<file path="src/rtl/dig_input_conditioner.sv">
// dig_input_conditioner
//
// Front end for the DigCt logic stage. Each raw, asynchronous input line is
// synchronised into the CLK domain and then debounced. A new level is only
// accepted after it has been held for DEB_CYCLES consecutive clock edges.
// Every accepted transition produces a one-cycle RISE or FALL pulse.
//
// Build option:
//   DIG_COND_SYNC3_EN - when defined, a third synchroniser stage is added.
//                       All latencies then grow by one edge.
//
// Parameters:
//   WIDTH      - number of conditioned lines (bit i drives DigCt IN(i+1))
//   DEB_CYCLES - edges a new level must persist before acceptance (2..255)
//   RESET_VAL  - reset value of the sync stages and COND_OUT
//
// Ports:
//   CLK      in   rising-edge clock, shared with DigCt
//   RST_N    in   asynchronous active-low reset
//   RAW_IN   in   raw lines, asynchronous to CLK
//   HOLD     in   freezes counters, COND_OUT and STABLE; the sync stages
//                 keep sampling
//   COND_OUT out  debounced, registered levels
//   RISE     out  one-cycle pulse on an accepted 0->1 transition
//   FALL     out  one-cycle pulse on an accepted 1->0 transition
//   STABLE   out  1 when no line has a change pending
module dig_input_conditioner #(
    parameter int               WIDTH      = 5,
    parameter int               DEB_CYCLES = 16,
    parameter logic [WIDTH-1:0] RESET_VAL  = '0
) (
    input  logic             CLK,
    input  logic             RST_N,
    input  logic [WIDTH-1:0] RAW_IN,
    input  logic             HOLD,
    output logic [WIDTH-1:0] COND_OUT,
    output logic [WIDTH-1:0] RISE,
    output logic [WIDTH-1:0] FALL,
    output logic             STABLE
);

    localparam int               CNT_W   = $clog2(DEB_CYCLES);
    localparam logic [CNT_W-1:0] CNT_MAX = CNT_W'(DEB_CYCLES - 1);

    logic [WIDTH-1:0] s1_q, s1_d;
    logic [WIDTH-1:0] s2_q, s2_d;
`ifdef DIG_COND_SYNC3_EN
    logic [WIDTH-1:0] s3_q, s3_d;
`endif
    logic [WIDTH-1:0] s_sync;

    logic [WIDTH-1:0][CNT_W-1:0] cnt_q, cnt_d;
    logic [WIDTH-1:0]            cond_q, cond_d;
    logic [WIDTH-1:0]            rise_q, rise_d;
    logic [WIDTH-1:0]            fall_q, fall_d;
    logic                        stable_q, stable_d;

    // Synchroniser chain: never gated by HOLD so the view of RAW_IN stays current.
    always_comb begin
        s1_d = RAW_IN;
        s2_d = s1_q;
`ifdef DIG_COND_SYNC3_EN
        s3_d   = s2_q;
        s_sync = s3_q;
`else
        s_sync = s2_q;
`endif
    end

    // Per-bit debounce. A counter only runs while the synchronised level
    // differs from the accepted level, and it saturates at CNT_MAX: the
    // edge that finds it at CNT_MAX with the difference still present is
    // the acceptance edge.
    always_comb begin
        cnt_d    = cnt_q;
        cond_d   = cond_q;
        rise_d   = '0;
        fall_d   = '0;
        stable_d = stable_q;
        if (!HOLD) begin
            for (int i = 0; i < WIDTH; i++) begin
                if (s_sync[i] == cond_q[i]) begin
                    cnt_d[i] = '0;
                end else if (cnt_q[i] == CNT_MAX) begin
                    cond_d[i] = s_sync[i];
                    cnt_d[i]  = '0;
                    rise_d[i] = s_sync[i];
                    fall_d[i] = ~s_sync[i];
                end else begin
                    cnt_d[i] = cnt_q[i] + CNT_W'(1);
                end
            end
            // Uses next-state counters and outputs so STABLE rises on the
            // same edge that accepts or abandons the last pending change.
            stable_d = (cnt_d == '0) && (s_sync == cond_d);
        end
    end

    always_ff @(posedge CLK or negedge RST_N) begin
        if (!RST_N) begin
            s1_q     <= RESET_VAL;
            s2_q     <= RESET_VAL;
`ifdef DIG_COND_SYNC3_EN
            s3_q     <= RESET_VAL;
`endif
            cnt_q    <= '0;
            cond_q   <= RESET_VAL;
            rise_q   <= '0;
            fall_q   <= '0;
            stable_q <= 1'b1;
        end else begin
            s1_q     <= s1_d;
            s2_q     <= s2_d;
`ifdef DIG_COND_SYNC3_EN
            s3_q     <= s3_d;
`endif
            cnt_q    <= cnt_d;
            cond_q   <= cond_d;
            rise_q   <= rise_d;
            fall_q   <= fall_d;
            stable_q <= stable_d;
        end
    end

    assign COND_OUT = cond_q;
    assign RISE     = rise_q;
    assign FALL     = fall_q;
    assign STABLE   = stable_q;

endmodule

</file>
<file path="config.mk">
export PLATFORM = asap7
export DESIGN_NAME = dig_input_conditioner
export DESIGN_NICKNAME = d
export VERILOG_FILES = /design/src/rtl/dig_input_conditioner.sv
export SDC_FILE = /design/constraint.sdc
export NUM_CORES = 1
export LEC_CHECK = 0
export BUFFER_PORTS_ARGS = -buffer_cell BUFx4_ASAP7_75t_R
export CAP_MARGIN = 20
export CORE_UTILIZATION = 52
export CORNER = BC
export DETAILED_ROUTE_END_ITERATION = 10
export GPL_TIMING_DRIVEN = 0
export PLACE_DENSITY = 0.86
export SLEW_MARGIN = 40
export SYNTH_ARGS = -nofsm -noshare
export SYNTH_HDL_FRONTEND = slang
export SYNTH_SLANG_ARGS = --single-unit
export TNS_END_PERCENT = 1
</file>
<file path="constraint.sdc">
# times in ps, capacitances in fF
create_clock -name CLK -period 153 [get_ports CLK]
set_input_delay 30.6 -clock CLK [delete_from_list [all_inputs] [get_ports CLK]]
set_output_delay 30.6 -clock CLK [all_outputs]
set_load 1 [all_outputs]
</file>
<file path="asap7_excerpts/config.mk">
# From asap7/config.mk (excerpt)
# A value set with ?= is a default, which the design's own settings replace.
export DONT_USE_CELLS          = *x1p*_ASAP7* *xp*_ASAP7*
export DONT_USE_CELLS          += SDF* ICG*
export MIN_ROUTING_LAYER       ?= M2
export MIN_CLK_ROUTING_LAYER   ?= M4
export MAX_ROUTING_LAYER       ?= M7
</file>
<file path="asap7_excerpts/tech.lef">
# From asap7/lef/asap7_tech_1x_201209.lef (excerpt)
LAYER M1
  TYPE ROUTING ;
  DIRECTION VERTICAL ;
  PITCH 0.036 ;
  WIDTH 0.018 ;
END M1
LAYER M2
  TYPE ROUTING ;
  DIRECTION HORIZONTAL ;
  WIDTH 0.018 ;
  PITCH 0.045 0.036 ;
END M2
LAYER M3
  TYPE ROUTING ;
  DIRECTION VERTICAL ;
  PITCH 0.036 ;
  WIDTH 0.018 ;
END M3
LAYER M4
  TYPE ROUTING ;
  DIRECTION HORIZONTAL ;
  PITCH 0.048 ;
  WIDTH 0.024 ;
END M4
LAYER M5
  TYPE ROUTING ;
  DIRECTION VERTICAL ;
  PITCH 0.048 ;
  WIDTH 0.024 ;
END M5
LAYER M6
  TYPE ROUTING ;
  DIRECTION HORIZONTAL ;
  PITCH 0.064 ;
  WIDTH 0.032 ;
END M6
LAYER M7
  TYPE ROUTING ;
  DIRECTION VERTICAL ;
  PITCH 0.064 ;
  WIDTH 0.032 ;
  TYPE ROUTING ;
  DIRECTION VERTICAL ;
END M7
# From asap7/lef/asap7sc7p5t_28_R_1x_220121a.lef (excerpt)
SITE asap7sc7p5t
  CLASS CORE ;
  SIZE 0.054 BY 0.270 ;
END asap7sc7p5t
</file>
<file path="asap7_excerpts/setRC.tcl">
# From asap7/setRC.tcl (excerpt)
# Resistance in kohm and capacitance in fF, per um of wire. Final timing uses extracted values instead.
set_layer_rc -layer M2 -resistance 4.62311E-02 -capacitance 1.84542E-01
set_layer_rc -layer M3 -resistance 3.63251E-02 -capacitance 1.53955E-01
set_layer_rc -layer M4 -resistance 2.03083E-02 -capacitance 1.89434E-01
set_layer_rc -layer M5 -resistance 1.93005E-02 -capacitance 1.71593E-01
set_layer_rc -layer M6 -resistance 1.18619E-02 -capacitance 1.76146E-01
set_layer_rc -layer M7 -resistance 1.25311E-02 -capacitance 1.47030E-01
set_wire_rc -signal -resistance 3.23151E-02 -capacitance 1.73323E-01
set_wire_rc -clock -resistance 5.13971E-02 -capacitance 1.44549E-01
</file>
<file path="asap7_excerpts/cells.lib">
/* Excerpt of the cell library that the flow read, with its values unchanged. Cells: for some kinds
   of gate, the type with the most total area after synthesis of run 1. It also covers part of the
   worst setup path after synthesis of run 1. Some of that path's arcs have their delay table, in
   full. Of an arc's conditions, only those that set its delay on the path are kept. All files have
   the units and conditions of the first. Everything else is left out. */
/* asap7/lib/NLDM/asap7sc7p5t_INVBUF_RVT_FF_nldm_220122.lib.gz */
library (asap7sc7p5t_INVBUF_RVT_FF_nldm_211120) {
  delay_model : table_lookup;
  capacitive_load_unit (1,ff);
  leakage_power_unit : "1pW";
  time_unit : "1ps";
  voltage_unit : "1V";
  input_threshold_pct_fall : 50;
  input_threshold_pct_rise : 50;
  nom_temperature : 0;
  nom_voltage : 0.77;
  output_threshold_pct_fall : 50;
  output_threshold_pct_rise : 50;
  slew_lower_threshold_pct_fall : 10;
  slew_lower_threshold_pct_rise : 10;
  slew_upper_threshold_pct_fall : 90;
  slew_upper_threshold_pct_rise : 90;
  operating_conditions (PVT_0P77V_0C) {
    process : 1;
    temperature : 0;
    voltage : 0.77;
  }
  cell (INVx1_ASAP7_75t_R) {
    area : 0.04374;
    leakage_power () {
      value : 32.6162;
    }
    pin (Y) {
      direction : output;
      function : "!A";
    }
    pin (A) {
      direction : input;
      capacitance : 0.683716;
    }
  }
}
/* asap7/lib/NLDM/asap7sc7p5t_OA_RVT_FF_nldm_211120.lib.gz */
library (asap7sc7p5t_OA_RVT_FF_nldm_211120) {
  lu_table_template (delay_template_7x7_x1) {
    variable_1 : input_net_transition;
    variable_2 : total_output_net_capacitance;
  }
  cell (OAI22x1_ASAP7_75t_R) {
    area : 0.1458;
    pin (Y) {
      direction : output;
      function : "(!A1 * !A2) + (!B1 * !B2)";
      timing () {
        related_pin : "B1";
        timing_sense : negative_unate;
        timing_type : combinational;
        when : "(A1 * A2 * !B2)";
        cell_rise (delay_template_7x7_x1) {
          index_1 ("5, 10, 20, 40, 80, 160, 320");
          index_2 ("0.72, 1.44, 2.88, 5.76, 11.52, 23.04, 46.08");
          values ( \
            "9.0792, 10.9483, 14.6566, 22.0105, 36.6441, 65.8861, 124.342", \
            "10.254, 12.1332, 15.8606, 23.193, 37.9026, 67.1224, 125.562", \
            "12.2839, 14.3653, 18.1812, 25.6283, 40.3101, 69.5932, 128.066", \
            "15.2941, 17.7938, 22.257, 30.334, 44.9173, 74.4118, 132.763", \
            "19.7736, 22.8673, 28.218, 37.8692, 54.45, 84.0904, 142.478", \
            "26.6238, 30.4431, 37.1808, 49.0682, 68.8373, 102.357, 162.346", \
            "37.1931, 42.0847, 50.809, 65.5356, 90.0604, 130.354, 199.011" \
          );
        }
      }
    }
    pin (A1) {
      direction : input;
      capacitance : 1.19764;
    }
    pin (A2) {
      direction : input;
      capacitance : 1.33519;
    }
    pin (B1) {
      direction : input;
      capacitance : 1.10439;
    }
    pin (B2) {
      direction : input;
      capacitance : 1.24926;
    }
  }
}
/* asap7/lib/NLDM/asap7sc7p5t_SIMPLE_RVT_FF_nldm_211120.lib.gz */
library (asap7sc7p5t_SIMPLE_RVT_FF_nldm_250407) {
  lu_table_template (delay_template_7x7) {
    variable_1 : input_net_transition;
    variable_2 : total_output_net_capacitance;
  }
  cell (AND3x1_ASAP7_75t_R) {
    area : 0.08748;
    cell_leakage_power : 64.4823;
    leakage_power () {
      value : 64.4823;
    }
    pin (Y) {
      direction : output;
      function : "(A * B * C)";
    }
    pin (A) {
      direction : input;
      capacitance : 0.653322;
    }
    pin (B) {
      direction : input;
      capacitance : 0.612447;
    }
    pin (C) {
      direction : input;
      capacitance : 0.645417;
    }
  }
  cell (OR2x2_ASAP7_75t_R) {
    area : 0.08748;
    pin (Y) {
      direction : output;
      function : "(A) + (B)";
      timing () {
        related_pin : "B";
        timing_sense : positive_unate;
        timing_type : combinational;
        cell_fall (delay_template_7x7) {
          index_1 ("5, 10, 20, 40, 80, 160, 320");
          index_2 ("1.44, 2.88, 5.76, 11.52, 23.04, 46.08, 92.16");
          values ( \
            "16.225, 18.6723, 22.7741, 29.9902, 43.6245, 70.4818, 124.008", \
            "17.7157, 20.1673, 24.2669, 31.485, 45.1278, 71.9987, 125.53", \
            "20.7449, 23.1828, 27.2918, 34.5244, 48.1613, 75.0262, 128.562", \
            "25.3558, 27.8826, 32.067, 39.4018, 53.0628, 79.912, 133.431", \
            "31.7211, 34.3749, 38.662, 46.0449, 59.873, 86.7579, 140.292", \
            "40.5492, 43.4688, 47.965, 55.4839, 69.2089, 96.2105, 149.902", \
            "53.1257, 56.3535, 61.3534, 69.1992, 83.0302, 109.82, 163.451" \
          );
        }
      }
    }
    pin (A) {
      direction : input;
      capacitance : 0.574119;
    }
    pin (B) {
      direction : input;
      capacitance : 0.572042;
    }
  }
}
/* asap7/lib/NLDM/asap7sc7p5t_SEQ_RVT_FF_nldm_220123.lib */
library (asap7sc7p5t_SEQ_RVT_FF_nldm_220123) {
  lu_table_template (delay_template_7x7) {
    variable_1 : input_net_transition;
    variable_2 : total_output_net_capacitance;
  }
  cell (DFFASRHQNx1_ASAP7_75t_R) {
    area : 0.37908;
    leakage_power () {
      value : 190.671;
    }
    pin (QN) {
      direction : output;
      function : "IQN";
      timing () {
        related_pin : "CLK";
        timing_sense : non_unate;
        timing_type : rising_edge;
        cell_fall (delay_template_7x7) {
          index_1 ("5, 10, 20, 40, 80, 160, 320");
          index_2 ("0.72, 1.44, 2.88, 5.76, 11.52, 23.04, 46.08");
          values ( \
            "36.5224, 40.4407, 46.7566, 56.3899, 71.9257, 99.6584, 153.253", \
            "38.0546, 41.9779, 48.2945, 57.9249, 73.4601, 101.169, 154.744", \
            "40.8568, 44.7739, 51.0991, 60.73, 76.2625, 103.966, 157.508", \
            "45.0069, 48.9207, 55.2367, 64.8754, 80.4174, 108.155, 161.747", \
            "50.5199, 54.4289, 60.7485, 70.3828, 85.9414, 113.695, 167.257", \
            "57.7569, 61.6462, 67.9493, 77.5765, 93.1119, 120.851, 174.49", \
            "66.8251, 70.6945, 76.9778, 86.5942, 102.135, 129.85, 183.41" \
          );
        }
      }
    }
    pin (CLK) {
      direction : input;
      capacitance : 0.503152;
    }
    pin (D) {
      direction : input;
      capacitance : 0.623429;
    }
    pin (RESETN) {
      direction : input;
      capacitance : 0.802909;
    }
    pin (SETN) {
      direction : input;
      capacitance : 1.16446;
    }
    ff (IQN,IQNN) {
      clear : "!SETN";
      clocked_on : "CLK";
      next_state : "!D";
      preset : "!RESETN";
    }
  }
}
</file>
== Word-level counts from Yosys, hierarchy flattened ==
Cells that the tools add are included.
Word-level totals
  flip-flop bits (word level): 46
  bits of input ports: 8
  output and inout bits: 16
  logic and storage cells: 86
Cells by class
  $add $sub $neg: 5
  equal/unequal tests: 11
  mux-type cells: 52
  bitwise operators: 5
  reductions and logical operators: 2
Operators with widths (count)
  4-bit 2-to-1 mux: 15
  1-bit 2-to-1 mux: 35
  4-bit by 1-bit adder with 4-bit output, second input constant: 5
  4-bit equality test, second input constant: 5
  20-bit logical NOT: 1
  5-bit 2-to-1 mux: 2
  1-bit equality test: 5
  5-bit equality test: 1
  1-bit inverter: 5
  1-bit logical AND: 1

== Longest topological paths before layout ==
Gate-level depths: netlist of run 1.
  depth in word-level cells: 6
  mapped depth: 4
  gate-level depth less buffers: 4

== Worst setup path after synthesis of run 1 ==
Ideal clock, no wire load.
  path kind: reg-to-reg
  start point: register cnt_q[16] (netlist bit)
  end point: register stable_q, in the netlist STABLE
  library setup time: 15.4 ps
  arrival: 137.7 ps
  required time: 137.6 ps
  setup slack: -0.1 ps
  stages on the path, launching flop included: 5
  path buffers: 0
  clock period less this slack: 153.1 ps
  cell sequence: DFFASRHQNx1 > OR4x2 > OR2x2 > AO22x2 > OAI22x1
Between the ends
  word-level cells in the longest chain between the ends: 6
  elaborated cells between the ends (all ways): 11
  classes of those cells: add/sub: 1; eq/ne: 2; mux: 6; reduce/logical: 2
Ends and longest elaborated chain
  from (decl): RTL line 52  | logic [WIDTH-1:0][CNT_W-1:0] cnt_q, cnt_d;
  from (signal assigned): RTL line 117  | cnt_q <= cnt_d;
  4-bit by 1-bit adder with 4-bit output or 4-bit equality test (tied branches): RTL line 90, 84
  4-bit 2-to-1 mux or 1-bit 2-to-1 mux (tied branches): RTL line 84  | end else if (cnt_q[i] == CNT_MAX) begin
  4-bit 2-to-1 mux or 1-bit 2-to-1 mux (tied branches): RTL line 82  | if (s_sync[i] == cond_q[i]) begin
  4-bit 2-to-1 mux or 1-bit 2-to-1 mux (tied branches): RTL line 80  | if (!HOLD) begin
  20-bit logical NOT or 5-bit equality test (tied branches): RTL line 95  | stable_d = (cnt_d == '0) && (s_sync == cond_d);
  1-bit logical AND *: RTL line 95
  to (signal assigned): RTL line 121  | stable_q <= stable_d;
  to (decl): RTL line 56  | logic stable_q, stable_d;
Every way passes the cells marked *; elsewhere a longest branch is shown, timed or not. The select of a mux whose other input is x is not followed.
A chain may end at the register's enable or synchronous reset.

== Worst setup path after layout of run 1 ==
  start point: register cond_q[1], in the netlist COND_OUT[1]
  end point: output port COND_OUT[1]
RTL lines
  from (decl): RTL line 53  | logic [WIDTH-1:0] cond_q, cond_d;
  from (signal assigned): RTL line 118  | cond_q <= cond_d;
  to (decl): RTL line 36  | output logic [WIDTH-1:0] COND_OUT,
No word-level cell between the ends.

== Cells and area after synthesis of run 1, for the excerpt's cell types ==
Cells by type
  DFFASRHQNx1: count 46, area of all instances 17.438 µm²
  INVx1: count 39, area of all instances 1.706 µm²
  AND3x1: count 18, area of all instances 1.575 µm²
  OR2x2: count 2, area of all instances 0.175 µm²
  OAI22x1: count 1, area of all instances 0.146 µm²
  types not in the excerpt (17): count 81, area of all instances 8.384 µm²
  all cells: count 187, area of all instances 29.422 µm²

== Slew, load and delay along the worst setup path after synthesis of run 1 ==
Ideal clock, no wire load.
Start of the path
  path kind: reg-to-reg
  clock arrival at the launching flip-flop: 0.0 ps
Arcs
  DFFASRHQNx1: arc CLK->QN, transitions rise->fall, slew at the input 0.0 ps, output load 3.87 fF, cell delay 48.5 ps, arrival at the output 48.5 ps
  OR4x2: arc A->Y, transitions fall->fall, slew at the input 31.5 ps, output load 4.05 fF, cell delay 40.2 ps, arrival at the output 88.7 ps
  OR2x2: arc B->Y, transitions fall->fall, slew at the input 19.1 ps, output load 1.23 fF, cell delay 20.1 ps, arrival at the output 108.8 ps
  AO22x2: arc A1->Y, transitions fall->fall, slew at the input 7.9 ps, output load 1.10 fF, cell delay 19.4 ps, arrival at the output 128.2 ps
  OAI22x1: arc B1->Y, transitions fall->rise, slew at the input 7.6 ps, output load 0.62 fF, cell delay 9.4 ps, arrival at the output 137.7 ps
End of the path
  arrival: 137.7 ps
  required time: 137.6 ps
  setup slack: -0.1 ps

==> results.txt, run 1 <==
----------------------------------------------------
[STA]
  Transition time of the tightest slew-check pin ... 105 ps
  Final worst-path cycle share ... 0.994
  Hold Violations, Final ... 0
  Number of pins exceeding their max-slew limit in the final report ... 0
  Setup clock skew after layout ... 4.18 ps
  Maximum operating frequency ... 6.57 GHz
  Final worst path period need ... 152 ps
  Unrepaired setup endpoints after global routing ... true
  Hold_ws ... 2.32 ps
  Total setup violations reported at the end of the flow ... 0
  Slew margin rel. ... 0.672

[Global routing]
  Global Route M2 Usage ... 0.129
  Total routing resource utilization after global routing ... 0.0631
  Global route total overflow ... 0
  Vias in the first global route ... 1801
  Layer carrying the most global-route usage ... M3
  Global-route wire length before repair ... 739 um
  M4 Resource Use GR ... 0.0262
  Pin count of the biggest net entering global routing ... 47
  M3 usage ... 0.133

[Routing]
  Total number of vias ... 1890
  Post-detailed-route count of antenna-violating nets ... 0
  Aggregate routed wire length ... 428 um
  First DRT Iteration DRCs ... 22
  Drt pass-1 iters ... 3
  Post-detailed-route DRC marker count ... 0
  Routed length per placed instance ... 1.30 um
  Via density per instance ... 5.76

[Yosys]
  Mean Syn Cell Area ... 0.157 um2
  Yosys synthesis warning count ... 1
  Sequential fraction of the synthesis area ... 0.593
  Synthesized area ... 29.4 um2
  Top FF cell, synth ... DFFASRHQNx1
  Number of distinct standard cells referenced by the synthesized netlist ... 22
  Synth top area cells ... DFFASRHQNx1, INVx1, AND3x1, AO21x1, XOR2x2
  Ys async rst share ... 1.00
  Flip-flop and latch count after synthesis ... 46
  Syn Inst Count ... 187
  Top-area cell type share of the netlist area ... 0.593
  Top cell type by total area after synthesis ... DFFASRHQNx1

[Power and ir drop]
  Power per unit of standard cell area ... 22400 nW/um2
  Static Leak ... 16.1 nW
  Peak VDD IR ... 5.76 mV

[Placed design]
  Final RePlAce weighted congestion ... 0.539
  Number of port buffers ... 23
  Half-perimeter wire length after detailed placement ... 302 um

[Floorplanning]
  Die boundary width ... 9.52 um
  Die extent in y ... 9.52 um
  Placement row count ... 27
  DIE AREA ... 90.7 um2
  Top-Level Pins ... 24
  Placeable core region ... 54.3 um2
  Starting density of the core ... 0.542

[Layout]
  Share of final-layout standard cells stronger than drive strength 1 ... 0.270
  Final Util ... 0.684
  Commonest cells after routing, fill and taps aside ... DFFASRHQNx1, TIEHIx1, INVx1
  Area grow syn2layout ... 26.2%
  Antenna fix cells ... 0
  Post-layout nets ... 282

[Clock network]
  Maximum level of the CTS H-tree ... 2
  Root Buffer Master ... BUFx2
  Clock insertion delay at the later pin of the skew report ... 41 ps
  CTS clk-pin slew, worst paths ... 30 ps
  Total number of clock tree sinks ... 46
  TritonCTS clock tree ... built
  Number of buffers created by CTS ... 5
  Worst-case clock buffer depth ... 2

[Critical path]
  Highest net fanout along the worst path ... 3
  Worst endpoint data arrival time ... 122 ps
  Crit Path Category ... flip-flop to primary output
  Critical Path Start Type ... flip-flop
  Req. time, crit path ... 122 ps
  Crit. End Element ... primary output

[Job]
  Number of violations of the max-capacitance limit ... 0

[Run status]
  Result of the run ... complete, no violations

[Min path]
  Kind of path behind the tightest hold check ... input port to flip-flop

----------------------------------------------------
[where the power goes]
part | total [mW] | internal [mW] | switching (mW)
combinational | 0.188 | 0.0945 | 0.0934
clock | 0.217 | 0.0776 | 0.140
sequential | 0.426 | 0.372 | 0.0537
total | 0.831 | 0.544 | 0.287
[worst max-delay path, stage by stage, from the launching register on]
cell and delay (ps):
DFFASRHQNx1 54, INVx2 13, BUFx6f 13
[Yosys cell counts, types with 4 or more instances]
cell type,number
AO21x1,17
NOR2x1,5
NAND2x1,6
AND4x1,4
OR4x1,12
OR3x1,6
INVx1,39
DFFASRHQNx1,46
AND3x1,18
AO22x1,4
OA21x2,9
XOR2x2,9
[final timing paths]
path | slack [ps] | start | endpoint | cells after the start
min in group asynchronous | 5 | RST_N | COND_OUT[0] | 2
max reg2reg | 1 | cnt_q[17] | STABLE | 4
min | 2 | RAW_IN[0] | s1_q[0] | 2
min reg2reg | 32 | s1_q[4] | s2_q[4] | 1
max | 0.8 | COND_OUT[1] | COND_OUT[1] | 2
max in group asynchronous | 92 | RST_N | STABLE | 2
[metal layers]
metal / part of all wire / wire length [um] / up-vias
M1: - / - / 744
M2: 0.36 / 152 / 1032
M3: 0.52 / 223 / 93
M4: 0.082 / 35 / 21
M5: 0.040 / 17 / 0
M6: 0 / 0 / 0
M7: 0 / 0 / -
[kinds of logic after synthesis]
group                  count (synthesis)  synth area share
flip-flops                            46             0.593
buffers and inverters                 43            0.0679
XOR/XNOR                               9            0.0491
AND/OR/NAND/NOR                       54             0.169
other                                  1           0.00149
AO/OA/AOI/OAI                         34             0.119
[final cells by class]
type,count,area [um2]
Buffer,3,0.233
Clock buffer,6,0.539
Clock inverter,1,0.0729
Fill cell,272,17.2
Inverter,40,1.84
Multi-Input combinational cell,97,9.94
Sequential cell,46,17.4
Tap cell,54,1.57
Tie cell,46,2.01
Timing Repair Buffer,35,3.48
[registers in the layout (all words and copies together) (netlist names)]
| name | count |
|---|---|
| FALL | 5 |
| s1_q | 5 |
| s2_q | 5 |
| STABLE | 1 |
| cnt_q | 20 |
| COND_OUT | 5 |
| RISE | 5 |
[stage by stage]
stage / setup TNS [ps] / cells / setup WS [ps] / power [mW] / instance area, um2
global placement: -37.2 / 309 / -8.46 / 0.603 / 35.3
floorplan: -0.0160 / 232 / -0.0160 / 0.570 / 31.4
global route: -13.8 / 328 / -3.13 / 0.858 / 37.1
detailed placement: -38.9 / 309 / -8.53 / 0.608 / 35.3
finish: 0 / 328 / 0.843 / 0.831 / 37.1
CTS: -6.12 / 323 / -3.19 / 0.825 / 36.6
[what timing repair did]
action,4_1_cts,5_1_grt
gates resized for setup,7,7
hold endpoints to repair,5,3
setup endpoints to repair,6,9
hold buffers,5,2
pin swaps,1,4
setup buffers,2,3
No activity file was read; power rests on OpenSTA's default activity.
==> run 2: changes to the inputs <==
--- a/config.mk
+++ b/config.mk
@@ -7,11 +7,12 @@
 export LEC_CHECK = 0
 export BUFFER_PORTS_ARGS = -buffer_cell BUFx4_ASAP7_75t_R
 export CAP_MARGIN = 20
-export CORE_UTILIZATION = 52
+export CORE_UTILIZATION = 55
 export CORNER = BC
 export DETAILED_ROUTE_END_ITERATION = 10
 export GPL_TIMING_DRIVEN = 0
-export PLACE_DENSITY = 0.86
+export PLACE_DENSITY = 0.87
+export SKIP_CTS_REPAIR_TIMING = 1
 export SLEW_MARGIN = 40
 export SYNTH_ARGS = -nofsm -noshare
 export SYNTH_HDL_FRONTEND = slang
==> constraint.sdc (replaced) <==
# times in ps, capacitances in fF
create_clock -name CLK -period 160 [get_ports CLK]
set_input_delay 32 -clock CLK [delete_from_list [all_inputs] [get_ports CLK]]
set_output_delay 32 -clock CLK [all_outputs]
set_load 1 [all_outputs]
==> run 2 against run 1 <==
The run now ends with negative hold slack unresolved. Register-to-register slack barely moved. Hold slack got worse by 3.9 ps. Clock power fell by 10%. Highest routed layer unchanged.
==> results.txt, run 2 (synthesized netlist as in run 1, its figures left out) <==
----------------------------------------------------
[Power and ir drop]
  Internal portion of total power ... 504 uW
  Static Leak ... 15.6 nW
  Switching part of the total power ... 0.352
  Portion of total power attributed to sequential cells ... 0.524
  Switching pwr ... 274 uW
  Relative contribution of combinational cells to total power ... 0.225
  Peak VDD IR ... 5.16 mV
  Power per unit of standard cell area ... 21200 nW/um2
  Clk pwr share ... 0.251

[Critical path]
  Crit. End Element ... flip-flop
  Crit Path Category ... flip-flop to flip-flop
  Path depth of the worst reg2reg path ... 5
  Highest net fanout along the worst path ... 4
  Worst setup slack for register-to-register paths ... 0.8 ps
  Worst endpoint data arrival time ... 186 ps
  Startpoint of the most critical register-to-register path ... COND_OUT[4]
  Reg-to-reg critical path endpoint ... STABLE
  Req. time, crit path ... 187 ps
  Critical Path Start Type ... flip-flop

[Global routing]
  Global-route wire length before repair ... 733 um
  Pin count of the biggest net entering global routing ... 47
  Vias in the first global route ... 1745
  Total routing resource utilization after global routing ... 0.0651
  Global route total overflow ... 0

[Run status]
  Result of the run ... finished, violations left
  Violated checks ... negative hold slack

[STA]
  Hold_ws ... -1.63 ps
  Final worst path period need ... 159 ps
  Total setup violations reported at the end of the flow ... 0
  Maximum operating frequency ... 6.28 GHz
  Hold Violations, Final ... 2
  Setup clock skew after layout ... 4.89 ps
  Sum of negative setup slack ... 0 ps
  Final worst-path cycle share ... 0.995
  Slew margin rel. ... 0.721
  Unrepaired setup endpoints after global routing ... true
  Transition time of the tightest slew-check pin ... 89.4 ps
  Number of pins exceeding their max-slew limit in the final report ... 0

[Placed design]
  DP Cell Count ... 307
  Final RePlAce weighted congestion ... 0.555
  Number of port buffers ... 23
  Half-perimeter wire length after detailed placement ... 334 um

[Layout]
  Commonest cells after routing, fill and taps aside ... DFFASRHQNx1, TIEHIx1, INVx1
  Post-layout nets ... 280
  Final Util ... 0.723
  Biggest register ... cnt_q
  Area grow syn2layout ... 24.9%
  Count of placed standard cells in the final layout, fillers left out ... 325
  Number of flip-flops in the largest register ... 20
  Share of final-layout standard cells stronger than drive strength 1 ... 0.260
  Antenna fix cells ... 0

[Clock network]
  TritonCTS clock tree ... built
  Clock insertion delay at the later pin of the skew report ... 42 ps
  Maximum level of the CTS H-tree ... 2
  Total number of clock tree sinks ... 46
  CTS clk-pin slew, worst paths ... 32 ps
  Number of buffers created by CTS ... 5
  Root Buffer Master ... BUFx2
  Worst-case clock buffer depth ... 2

[Floorplanning]
  Die extent in y ... 9.31 um
  Placeable core region ... 50.8 um2
  Die boundary width ... 9.31 um
  Placement row count ... 26
  Starting density of the core ... 0.579
  DIE AREA ... 86.8 um2
  Top-Level Pins ... 24

[Routing]
  Post-detailed-route count of antenna-violating nets ... 0
  Post-route M2 wirelength ... 138 um
  Routed length per placed instance ... 1.38 um
  Post-detailed-route DRC marker count ... 0
  Total number of vias ... 1913
  Drt pass-1 iters ... 2
  Via density per instance ... 5.89
  M4 Wirelength ... 49 um
  First DRT Iteration DRCs ... 32
  Aggregate routed wire length ... 449 um
  M3 layer wire length in the routed design ... 246 um

[Min path]
  Kind of path behind the tightest hold check ... input port to asynchronous set/reset pin

[Job]
  Number of violations of the max-capacitance limit ... 0

----------------------------------------------------
[run 2: cell type report]
type                    count  area [um2]
tie cells                  46        2.01
inverters                  40        1.81
plain buffers               3       0.233
fillers                   254        14.1
clock buffers               7       0.510
well taps                  52        1.52
repair buffers             33        3.21
clock inverters             1      0.0729
flip-flops and latches     46        17.4
multi-input cells          97        9.94
[run 2: how the worst max path moves through the flow]
stage | start | endpoint | cells after the start
2_1_floorplan | cnt_q[16] | STABLE | 4
3_3_place_gp | HOLD | cnt_q[7] | 5
3_5_place_dp | HOLD | cnt_q[7] | 5
4_1_cts | cnt_q[16] | STABLE | 4
5_1_grt | cnt_q[17] | STABLE | 4
6_report | COND_OUT[4] | STABLE | 5
[run 2: through the flow]
stage                     power (mW)  setup slack (ps)  hold WS, ps  instance area (um2)
after floorplan                0.545              6.94         6.21                 31.4
after global placement         0.577             -2.98         31.1                 35.3
after detailed placement       0.582             -3.92         31.3                 35.3
after CTS                      0.769             -5.04        -8.05                 35.8
after global routing           0.798             -1.66       -0.584                 36.7
final                          0.778             0.839        -1.63                 36.7
[run 2: worst max-delay path: stages (launching register included)]
cell         delay [ps]
DFFASRHQNx1          54
BUFx3                19
XOR2x2               19
OR2x2                20
AO22x2               21
OAI22x1              10
[run 2: layer usage]
layer  up-vias  GRT usage  share of wire
M2        1038      0.130           0.31
M7           -          0              0
M4          20     0.0272           0.11
M5           0     0.0196          0.031
M6           0          0              0
M1         741          -              -
M3         114      0.141           0.55
[run 2: power by group through the flow]
stage          Sequential (mW)  Combinational (mW)  Clock [mW]
2_1_floorplan            0.411               0.134           0
3_3_place_gp             0.417               0.159           0
3_5_place_dp             0.419               0.164           0
4_1_cts                  0.409               0.164       0.196
5_1_grt                  0.411               0.183       0.204
6_report                 0.407               0.175       0.195
==> run 3: changes to the inputs <==
--- a/config.mk
+++ b/config.mk
@@ -12,6 +12,7 @@
 export DETAILED_ROUTE_END_ITERATION = 10
 export GPL_TIMING_DRIVEN = 0
 export PLACE_DENSITY = 0.87
+export REMOVE_ABC_BUFFERS = 1
 export SKIP_CTS_REPAIR_TIMING = 1
 export SLEW_MARGIN = 40
 export SYNTH_ARGS = -nofsm -noshare
==> run 3 against run 2 <==
The flow now finishes without violations. Cell count fell by 1.2%. Hold slack improved by 4.3 ps. Critical endpoint is now COND_OUT[2]. Register-to-register slack barely moved. Worst setup slack improved by 0.93 ps. Highest routed layer unchanged. Non-clock buffer count fell by 4. Critical path type is now flip-flop to primary output.
==> results.txt, run 3 (synthesized netlist as in run 1, its figures left out) <==
----------------------------------------------------
[Layout]
  Biggest register ... cnt_q
  Number of fill cells ... 257
  Commonest cells after routing, fill and taps aside ... DFFASRHQNx1, TIEHIx1, INVx1
  Final Util ... 0.722
  Share of final-layout standard cells stronger than drive strength 1 ... 0.245
  Number of flip-flops in the largest register ... 20
  Count of placed standard cells in the final layout, fillers left out ... 321
  Antenna fix cells ... 0
  Post-layout nets ... 276
  Area grow syn2layout ... 24.6%

[STA]
  Unrepaired setup endpoints after global routing ... true
  Hold Violations, Final ... 0
  Worst Slack Setup Final ... 1.77 ps
  Maximum operating frequency ... 6.32 GHz
  Number of pins exceeding their max-slew limit in the final report ... 0
  Transition time of the tightest slew-check pin ... 90.5 ps
  Final worst-path cycle share ... 0.989
  Total setup violations reported at the end of the flow ... 0
  Final worst path period need ... 158 ps
  Hold_ws ... 2.65 ps
  Slew margin rel. ... 0.717
  Setup clock skew after layout ... 4.41 ps

[Floorplanning]
  Placement row count ... 26
  Die boundary width ... 9.31 um
  Starting density of the core ... 0.579
  Top-Level Pins ... 24
  DIE AREA ... 86.8 um2
  Placeable core region ... 50.8 um2
  Die extent in y ... 9.31 um

[Critical path]
  Worst endpoint data arrival time ... 126 ps
  Highest net fanout along the worst path ... 3
  Highest-delay cell along the critical path ... DFFASRHQNx1
  Crit. End Element ... primary output
  Crit Path Category ... flip-flop to primary output
  Critical Path Start Type ... flip-flop
  Worst path cell trace ... INVx1, BUFx4f
  Maximum cell stage delay along the critical path ... 52 ps
  Worst path top cell family by delay ... flip-flops
  Req. time, crit path ... 128 ps
  Buf+Inv Stages, Crit Path ... 2

[Clock network]
  TritonCTS clock tree ... built
  Number of buffers created by CTS ... 5
  Worst-case clock buffer depth ... 2
  CTS clk-pin slew, worst paths ... 31 ps
  Root Buffer Master ... BUFx2
  Maximum level of the CTS H-tree ... 2
  Total number of clock tree sinks ... 46
  Clock insertion delay at the later pin of the skew report ... 41 ps

[Min path]
  Kind of path behind the tightest hold check ... input port to flip-flop

[Routing]
  Total number of vias ... 1927
  Post-route M2 wirelength ... 143 um
  Drt pass-1 iters ... 3
  M4 Wirelength ... 43 um
  Routed length per placed instance ... 1.39 um
  Aggregate routed wire length ... 447 um
  Via density per instance ... 6.00
  Post-detailed-route DRC marker count ... 0
  M3 layer wire length in the routed design ... 245 um
  First DRT Iteration DRCs ... 48
  Post-detailed-route count of antenna-violating nets ... 0

[Placed design]
  Number of port buffers ... 23
  DP Cell Count ... 304
  Half-perimeter wire length after detailed placement ... 317 um
  Final RePlAce weighted congestion ... 0.548
  Worst Setup Slack post-DPL ... -13.9 ps

[Power and ir drop]
  Static Leak ... 15.6 nW
  Power per unit of standard cell area ... 22800 nW/um2
  Peak VDD IR ... 4.86 mV
  Total power draw ... 835 uW

[Global routing]
  Global-route wire length before repair ... 717 um
  Total routing resource utilization after global routing ... 0.0644
  Vias in the first global route ... 1672
  Pin count of the biggest net entering global routing ... 47
  Global route total overflow ... 0

[Run status]
  Result of the run ... complete, no violations

[Job]
  Number of violations of the max-capacitance limit ... 0

----------------------------------------------------
==> run 3: cell types whose count changed in the layout (fill, tap and decap cells not counted) <==
cell    delta
INVx2      -1
INVx3      -1
BUFx12     +1
BUFx2      -2
INVx1      +1
BUFx8      +1
BUFx3      -3
==> run 3: worst paths after layout <==
kind                             startpoint  cells after the start     endpoint  slack [ps]
worst max-delay path            COND_OUT[2]                      2  COND_OUT[2]           2
worst min-delay path              RAW_IN[0]                      2      s1_q[0]           3
min in group asynchronous             RST_N                      2      FALL[2]           9
worst max register to register  COND_OUT[4]                      5       STABLE           2
max in group asynchronous             RST_N                      2       STABLE         108
worst min register to register      s1_q[0]                      1      s2_q[0]          31
==> run 3: area by class of cell <==
cell class | instances | area [um2] | share of cell area
flip-flops and latches | 46 | 17.4 | 0.476
multi-input cells | 97 | 9.94 | 0.271
repair buffers | 32 | 3.11 | 0.0847
tie cells | 46 | 2.01 | 0.0549
inverters | 40 | 1.79 | 0.0489
well taps | 52 | 1.52 | 0.0414
clock buffers | 8 | 0.846 | 0.0231
==> run 3: power breakdown <==
part,switching (mW),internal (mW),leakage [nW]
registers,0.0529,0.356,4.96
clock network,0.133,0.121,0.641
logic,0.0880,0.0840,10.0
==> run 3: per-stage QoR <==
stage                     area (um2)  setup TNS (ps)
after global placement          35.0           -12.5
after global routing            36.7           -3.61
after floorplan                 31.2               0
after detailed placement        35.0           -18.2
final                           36.7               0
after CTS                       35.9           -7.77
==> run 3: routing by layer <==
metal  global-route usage  part of all wire  vias up
M1                      -                 -      733
M2                  0.127              0.32     1068
M3                  0.136              0.55      106
M4                 0.0272             0.096       20
M5                 0.0255             0.034        0
M6                      0                 0        0
M7                      0                 0        -
